<file path="config.mk">
export PLATFORM = ihp-sg13g2
export DESIGN_NAME = muldiv_unit
export DESIGN_NICKNAME = d
export VERILOG_FILES = /design/src/rtl/muldiv_pkg.sv /design/src/rtl/muldiv_unit_div_step.sv /design/src/rtl/muldiv_unit.sv
export SDC_FILE = /design/constraint.sdc
export NUM_CORES = 2
export LEC_CHECK = 0
export CORE_AREA = 18 18 495 498
export CTS_CLUSTER_DIAMETER = 120
export CTS_CLUSTER_SIZE = 6
export DETAILED_ROUTE_END_ITERATION = 10
export DIE_AREA = 0 0 513 516
export DONT_BUFFER_PORTS = 1
export PLACE_DENSITY = 0.74
export SLEW_MARGIN = 10
export SYNTH_ARGS = -nofsm -noshare
export SYNTH_HDL_FRONTEND = slang
export SYNTH_SLANG_ARGS = --single-unit
export TNS_END_PERCENT = 1
</file>
<file path="constraint.sdc">
create_clock -name clk -period 7.2 [get_ports clk]
set_clock_uncertainty 0.2 [all_clocks]
set_input_delay 0.72 -clock clk [delete_from_list [all_inputs] [get_ports clk]]
set_output_delay 0.72 -clock clk [all_outputs]
set_load 0.01 [all_outputs]
</file>
<file path="src/rtl/muldiv_pkg.sv">
// muldiv_pkg: shared definitions for the RV32M multiply/divide unit.
//   - RV32M funct3 op codes (OP_MUL .. OP_REMU)
//   - FSM state encoding (state_e). CHK exists only when the
//     MULDIV_EARLY_OUT_EN macro is defined.
//   - XLEN_DEFAULT operand width
//   - magnitude(): absolute value for signed divide operands
package muldiv_pkg;

  localparam int XLEN_DEFAULT = 32;

  localparam logic [2:0] OP_MUL    = 3'b000;
  localparam logic [2:0] OP_MULH   = 3'b001;
  localparam logic [2:0] OP_MULHSU = 3'b010;
  localparam logic [2:0] OP_MULHU  = 3'b011;
  localparam logic [2:0] OP_DIV    = 3'b100;
  localparam logic [2:0] OP_DIVU   = 3'b101;
  localparam logic [2:0] OP_REM    = 3'b110;
  localparam logic [2:0] OP_REMU   = 3'b111;

  typedef enum logic [2:0] {
    IDLE = 3'd0,
    MUL  = 3'd1,
    DIV  = 3'd2,
    DONE = 3'd3
`ifdef MULDIV_EARLY_OUT_EN
    , CHK = 3'd4
`endif
  } state_e;

  // Signed divide ops: DIV and REM. The unsigned ones have funct3[0] set.
  function automatic logic is_signed_div(input logic [2:0] op);
    return (op == OP_DIV) || (op == OP_REM);
  endfunction

  // Two's-complement magnitude. 0x80000000 maps to itself, which is the
  // correct unsigned magnitude of the most negative value.
  function automatic logic [XLEN_DEFAULT-1:0] magnitude(
    input logic [XLEN_DEFAULT-1:0] v,
    input logic                    is_signed
  );
    return (is_signed && v[XLEN_DEFAULT-1]) ? -v : v;
  endfunction

endpackage

</file>
<file path="src/rtl/muldiv_unit_div_step.sv">
// div_step: one combinational restoring-division step.
//   rem      : partial remainder (always < divisor on entry)
//   quo      : quotient register; its MSB is the next dividend bit to
//              shift in, its LSB receives the new quotient bit
//   divisor  : divisor magnitude (non-zero)
//   next_rem : remainder after shift-and-conditional-subtract
//   next_quo : quotient shifted left with the new quotient bit appended
module div_step #(
  parameter int XLEN = 32
) (
  input  logic [XLEN-1:0] rem,
  input  logic [XLEN-1:0] quo,
  input  logic [XLEN-1:0] divisor,
  output logic [XLEN-1:0] next_rem,
  output logic [XLEN-1:0] next_quo
);

  logic [XLEN:0] shifted;
  logic [XLEN:0] diff;

  // shifted < 2*divisor, so (shifted - divisor) lies strictly inside
  // (-divisor, divisor) and bit XLEN of the difference is a clean borrow.
  always_comb begin
    shifted = {rem, quo[XLEN-1]};
    diff    = shifted - {1'b0, divisor};
    if (!diff[XLEN]) begin
      next_rem = diff[XLEN-1:0];
      next_quo = {quo[XLEN-2:0], 1'b1};
    end else begin
      next_rem = shifted[XLEN-1:0];
      next_quo = {quo[XLEN-2:0], 1'b0};
    end
  end

endmodule

</file>
<file path="src/rtl/muldiv_unit.sv">
// muldiv_unit: multi-cycle RV32M execute unit (MUL/MULH/MULHSU/MULHU,
// DIV/DIVU/REM/REMU) sitting beside the EX-stage ALU.
//
// Ports:
//   clk, rst_n         clock, asynchronous active-low reset
//   start              issue request (accepted only in IDLE, without kill)
//   funct3             RV32M op select
//   rs1_val, rs2_val   operands A and B
//   rd_in              destination register of the issued op
//   kill               flush: in-flight op is dropped, nothing is written
//   busy               stall request (high while multiplying or dividing)
//   done               one-cycle result-valid pulse
//   reg_write          write strobe, done with a non-zero rd_out
//   rd_out, result     destination and value of the last completed op;
//                      held until the next completion
//
// Handshake: start is a one-cycle request sampled at a rising edge; the
// unit has no ready output, so an issuer must hold the pipeline while busy
// is high and re-present a start that lands outside IDLE. done is a
// registered pulse raised on the edge that leaves DONE, so the result
// reaches the EX/MEM register in the same cycle as done.
//
// Latency from the accepting edge E0: multiply done after E2, special
// divide (divide by zero, signed overflow) after E1, normal divide after
// E(DIV_ITERS+2).
//
// Optional build macro MULDIV_EARLY_OUT_EN: adds a CHK state that
// compares the registered dividend and divisor magnitudes and completes
// the divide without iterating when |dividend| < |divisor|.
module muldiv_unit
  import muldiv_pkg::*;
#(
  parameter int XLEN      = XLEN_DEFAULT,
  parameter int DIV_ITERS = XLEN_DEFAULT
) (
  input  logic            clk,
  input  logic            rst_n,
  input  logic            start,
  input  logic [2:0]      funct3,
  input  logic [XLEN-1:0] rs1_val,
  input  logic [XLEN-1:0] rs2_val,
  input  logic [4:0]      rd_in,
  input  logic            kill,
  output logic            busy,
  output logic            done,
  output logic            reg_write,
  output logic [4:0]      rd_out,
  output logic [XLEN-1:0] result
);

  localparam int CW = $clog2(DIV_ITERS + 1);
  localparam logic [CW-1:0] LAST_CNT = CW'(DIV_ITERS);

  state_e state;
  state_e state_next;

  logic [XLEN-1:0] a_q;      // raw operand A
  logic [XLEN-1:0] b_q;      // raw operand B
  logic [2:0]      op_q;
  logic [4:0]      rd_q;
  logic [XLEN-1:0] rem_q;    // partial remainder
  logic [XLEN-1:0] quo_q;    // dividend magnitude, becomes the quotient
  logic [XLEN-1:0] dvs_q;    // divisor magnitude
  logic [XLEN-1:0] res_q;    // result staged for the DONE edge
  logic [CW-1:0]   cnt_q;

  // Issue-side decode on the raw inputs
  logic            accept;
  logic            in_signed;
  logic            in_rem;
  logic            div_by_zero;
  logic            div_ovf;
  logic            special;
  logic [XLEN-1:0] special_res;

  // Multiply datapath
  logic                   ext_a;
  logic                   ext_b;
  logic signed [2*XLEN-1:0] mul_a;
  logic signed [2*XLEN-1:0] mul_b;
  logic signed [2*XLEN-1:0] prod;

  // Divide datapath
  logic [XLEN-1:0] step_rem;
  logic [XLEN-1:0] step_quo;
  logic            q_neg;
  logic            r_neg;
  logic [XLEN-1:0] quo_fix;
  logic [XLEN-1:0] rem_fix;
  logic [XLEN-1:0] div_res;

`ifdef MULDIV_EARLY_OUT_EN
  logic early;
  assign early = (quo_q < dvs_q);
`endif

  // --------------------------------------------------------------------
  // Issue decode
  // --------------------------------------------------------------------
  assign accept      = start && !kill && (state == IDLE);
  assign in_signed   = is_signed_div(funct3);
  assign in_rem      = funct3[1];
  assign div_by_zero = (rs2_val == '0);
  assign div_ovf     = in_signed && (rs1_val == {1'b1, {(XLEN-1){1'b0}}})
                       && (rs2_val == '1);
  assign special     = div_by_zero || div_ovf;

  // Divide-by-zero: quotient all ones, remainder = dividend.
  // Signed overflow: quotient = dividend (0x80000000), remainder 0.
  always_comb begin
    special_res = '0;
    if (div_by_zero) begin
      special_res = in_rem ? rs1_val : '1;
    end else begin
      special_res = in_rem ? '0 : rs1_val;
    end
  end

  // --------------------------------------------------------------------
  // Multiply: 33x33 signed product, computed in 2*XLEN bits because only
  // those bits are ever selected.
  // --------------------------------------------------------------------
  assign ext_a = ((op_q == OP_MULH) || (op_q == OP_MULHSU)) && a_q[XLEN-1];
  assign ext_b = (op_q == OP_MULH) && b_q[XLEN-1];
  assign mul_a = {{XLEN{ext_a}}, a_q};
  assign mul_b = {{XLEN{ext_b}}, b_q};
  assign prod  = mul_a * mul_b;

  // --------------------------------------------------------------------
  // Divide: one restoring step per DIV cycle, then sign correction.
  // --------------------------------------------------------------------
  div_step #(
    .XLEN(XLEN)
  ) u_div_step (
    .rem      (rem_q),
    .quo      (quo_q),
    .divisor  (dvs_q),
    .next_rem (step_rem),
    .next_quo (step_quo)
  );

  assign q_neg   = is_signed_div(op_q) && (a_q[XLEN-1] ^ b_q[XLEN-1]);
  assign r_neg   = is_signed_div(op_q) && a_q[XLEN-1];
  assign quo_fix = q_neg ? -quo_q : quo_q;
  assign rem_fix = r_neg ? -rem_q : rem_q;
  assign div_res = op_q[1] ? rem_fix : quo_fix;

  // --------------------------------------------------------------------
  // FSM
  // --------------------------------------------------------------------
  always_ff @(posedge clk or negedge rst_n) begin
    if (!rst_n) begin
      state <= IDLE;
    end else begin
      state <= state_next;
    end
  end

  always_comb begin
    state_next = state;
    case (state)
      IDLE: begin
        if (accept) begin
          if (!funct3[2]) begin
            state_next = MUL;
          end else if (special) begin
            state_next = DONE;
          end else begin
`ifdef MULDIV_EARLY_OUT_EN
            state_next = CHK;
`else
            state_next = DIV;
`endif
          end
        end
      end
      MUL:  state_next = DONE;
      DIV:  state_next = (cnt_q == LAST_CNT) ? DONE : DIV;
`ifdef MULDIV_EARLY_OUT_EN
      CHK:  state_next = early ? DONE : DIV;
`endif
      DONE: state_next = IDLE;
      default: state_next = IDLE;
    endcase
    // A flush always wins. A DONE-cycle result was produced before the
    // flush, so the done register below still reports it.
    if (kill) begin
      state_next = IDLE;
    end
  end

  // CHK stalls the pipeline like the iterating states: the op is still
  // in flight and a new issue would be dropped.
`ifdef MULDIV_EARLY_OUT_EN
  assign busy = (state == MUL) || (state == DIV) || (state == CHK);
`else
  assign busy = (state == MUL) || (state == DIV);
`endif

  // --------------------------------------------------------------------
  // Datapath and outputs
  // --------------------------------------------------------------------
  always_ff @(posedge clk or negedge rst_n) begin
    if (!rst_n) begin
      a_q       <= '0;
      b_q       <= '0;
      op_q      <= '0;
      rd_q      <= '0;
      rem_q     <= '0;
      quo_q     <= '0;
      dvs_q     <= '0;
      res_q     <= '0;
      cnt_q     <= '0;
      done      <= 1'b0;
      reg_write <= 1'b0;
      rd_out    <= '0;
      result    <= '0;
    end else begin
      done      <= (state == DONE);
      reg_write <= (state == DONE) && (rd_q != 5'd0);
      if (state == DONE) begin
        result <= res_q;
        rd_out <= rd_q;
      end

      case (state)
        IDLE: begin
          if (accept) begin
            op_q  <= funct3;
            rd_q  <= rd_in;
            a_q   <= rs1_val;
            b_q   <= rs2_val;
            rem_q <= '0;
            quo_q <= magnitude(rs1_val, in_signed);
            dvs_q <= magnitude(rs2_val, in_signed);
            cnt_q <= '0;
            // Only kept when the op turns out special; overwritten later
            // for every other op.
            res_q <= special_res;
          end
        end
        MUL: begin
          res_q <= (op_q == OP_MUL) ? prod[XLEN-1:0] : prod[2*XLEN-1:XLEN];
        end
        DIV: begin
          if (cnt_q != LAST_CNT) begin
            rem_q <= step_rem;
            quo_q <= step_quo;
            cnt_q <= cnt_q + CW'(1);
          end else begin
            res_q <= div_res;
          end
        end
`ifdef MULDIV_EARLY_OUT_EN
        CHK: begin
          // Quotient 0; remainder is the dividend with its own sign.
          if (early) begin
            res_q <= op_q[1] ? a_q : '0;
          end
        end
`endif
        default: ;
      endcase
    end
  end

endmodule
</file>
==> flow_summary.yaml <==
status:
  status: "complete, no violations"
floorplan:
  ios: 116
  nWellTaps: 0
  die_h_um: 516
  die_w_um: 513
  row_count: 126
  core_sq_mm: 0.2270
  initial_core_util: 0.5475
  die_area_sq_mm: 0.2647
worst_setup_path:
  crit_path_end_kind: "flip-flop"
  slowest_delay_ps: 280
  crit_required_ps: 7170
  reg2reg_to: "res_q[12]$_DFFE_PN0P_"
  start_kind: "flip-flop"
  crit_type: "flip-flop to flip-flop"
  slowest_stage: "dfrbpq_1"
  critical_path.max_fanout: 8
  rrSetupSlack_ps: 340
  crit_path_frequent_cell: "o21ai_1"
  worst-endpoint-arrival_ps: 6830
  r2r_cells: 44
  timing.rr.start: "b_q[1]$_DFFE_PN0P_"
global_route:
  grt_pass1_vias: 64652
  track_usage: 0.1371
  grt_max_degree: 247
  grt_pass1_wl_um: 443000
  overflow: 0
  antenna_found_initial: 3
logic_synthesis:
  yosysWarnings: 1
  yosys.area.top_type: "xnor2_1"
  synth_top_area_frac: 0.2098
  syn_avg_cell_area_sq_um: 10.97
  synth.cell_area_sq_mm: 0.1243
  synth_cells: 11331
  synth_nets: 11407
  synth_area_leaders: "xnor2_1 (21%), nand2_1 (11%), dfrbpq_1 (9.7%), o21ai_1 (8.8%), xor2_1 (7.4%)"
  seq_area_frac_synth: 0.09697
  ys_types: 35
  synth-seq-cells: 246
clocking:
  cts_root_buffer: "buf_16"
  cts_hold_buf: 0
  ctsLongestPathBuffers: 3
  clk_latency_ps: 300
  cts_tree: "built"
  clkSinkCount: 246
  h-tree-depth: 3
  numCtsBuffers: 52
  clkTransAtPathRegs_ps: 20
hold_path:
  hp-class: "flip-flop to flip-flop"
  hp-start: "res_q[15]$_DFFE_PN0P_"
  holdPathEnd: "res_q[15]$_DFFE_PN0P_"
  hold_path_depth: 2
timing:
  tns_ps: 0
  hold_ws_ps: 82.60
  drv_fanout: 0
  maxSlewViolCount: 0
  finalCritPeriodShare: 0.9532
  fin_ws_ps: 337.1
  rsz0062_at_grt: "yes"
  hold_viol: 0
  worstMarginPinSlew_ps: 578.5
  max_freq_mhz: 145.7
  setup_violations: 0
  slew_headroom: 0.7693
  period_needed_ps: 6863
place:
  dp_hpwl_um: 249800
  globalplace.congestion: 0.5407
  post-place-ws_ps: 270.3
  numPortBuffers: 0
drt:
  firstDrtPassIters: 5
  routed-via-count: 72111
  postRouteAntennaNets: 0
  wl_per_cell_um: 27.26
  via_per_inst: 6.663
  drt-initial-drc-count: 5798
  drc_errors: 0
  wl_um: 295000
layout:
  finalNetCount: 10885
  layout-drive-gt1-share: 0.01498
  area_delta_synth_final_pct: -3.482
job:
  maxCapViolCount: 0
-- placed cells by master (no fill, tap or decap), types with 2 or more instances in the layout --
cell type,count
nor3_2,2
o21ai_1,1208
buf_4,5
buf_2,68
nor2b_1,194
inv_4,2
a22oi_1,214
buf_8,8
or3_1,49
and3_1,68
antennanp,5
buf_1,721
a221oi_1,110
buf_16,57
and4_1,22
dfrbpq_1,246
nand4_1,149
inv_1,309
nand3_1,121
nand2_1,1927
nor4_1,26
xnor2_1,1796
nand2_2,5
or4_1,5
nand2b_1,252
a21oi_2,10
or2_1,305
a21oi_1,662
nor2_1,783
xor2_1,632
a21o_1,205
mux2_1,123
nor3_1,171
and2_1,339
nand3b_1,18
-- per-stage QoR --
| step | cells | instance area, sq um | utilization |
|---|---|---|---|
| 4_1_cts | 10774 | 119500 | 0.5266 |
| 3_3_place_gp | 10712 | 116900 | 0.5151 |
| 6_report | 10822 | 120000 | 0.5284 |
| 2_1_floorplan | 11331 | 124300 | - |
| 5_1_grt | 10822 | 120000 | 0.5284 |
| 3_5_place_dp | 10712 | 116900 | 0.5151 |
-- worst max-delay path by stage --
stage | from | to | slack (ps)
after floorplan | a_q[4]$_DFFE_PN0P_ | res_q[31]$_DFFE_PN0P_ | 1890
after global placement | b_q[8]$_DFFE_PN0P_ | res_q[31]$_DFFE_PN0P_ | 450
after detailed placement | b_q[8]$_DFFE_PN0P_ | res_q[31]$_DFFE_PN0P_ | 270
after CTS | b_q[8]$_DFFE_PN0P_ | res_q[31]$_DFFE_PN0P_ | 240
after global routing | a_q[6]$_DFFE_PN0P_ | res_q[22]$_DFFE_PN0P_ | -160
final | b_q[1]$_DFFE_PN0P_ | res_q[12]$_DFFE_PN0P_ | 340
-- cells in the mapped netlist, drive strengths merged --
cell	number
or2	305
a21oi	672
and4	22
nand3	121
and3	68
or4	5
inv	307
buf	1378
nor2b	195
nor3	173
nor4	27
or3	49
nor2	784
nand2b	252
xnor2	1796
a21o	206
nand4	149
xor2	632
nand2	1932
nand3b	18
a221oi	110
dfrbpq	246
and2	339
a22oi	214
o21ai	1208
mux2	123
-- timing repair --
| action | 4_1_cts | 5_1_grt |
|---|---|---|
| gates resized for setup | 0 | 20 |
| setup buffers | 0 | 43 |
| endpoints found under the hold margin | 0 | 0 |
| setup endpoints to repair | 0 | 32 |
-- worst max-delay path, delay by kind of cell (launching register included) --
family                 cells  cell delay [ps]
multiplexers               1              100
flip-flops                 1              280
AO/OA/AOI/OAI             17             2360
AND/OR/NAND/NOR           10             1210
XOR/XNOR                   8             1340
buffers and inverters      8             1270
-- layer usage --
layer | share of wire | GRT usage | wire length [um] | up-vias
Metal4 | 0.11 | 0.02008 | 32710 | 69
Metal3 | 0.41 | 0.2031 | 120700 | 3492
Metal2 | 0.48 | 0.3394 | 140400 | 33032
Metal5 | 0.0039 | 0.001471 | 1142 | -
Metal1 | - | - | - | 35518
-- cell families after synthesis --
logic type             synth area share
AND/OR/NAND/NOR                  0.2923
XOR/XNOR                         0.2836
AO/OA/AOI/OAI                    0.1902
buffers and inverters            0.1190
flip-flops                      0.09697
multiplexers                    0.01796
-- sequential cells by signal, summed over array words and instances (netlist names) --
name	count
b_q	32
op_q	3
reg_write	1
res_q	32
rd_q	5
cnt_q	6
result	32
rem_q	32
rd_out	5
quo_q	32
done	1
dvs_q	31
a_q	32
state	2
-- cell type report --
class,instances,area [sq um]
antenna,5,27.22
multi-input combinational,9400,97480
clock buffer,57,2586
clock inverter,5,39.92
inverter,307,1671
timing repair buffer,802,6111
sequential,246,12050
fill,13792,107100
Power is left out: the tool's default activity adds up to more than one toggle a clock period on the data nets, which glitch-free logic cannot reach.
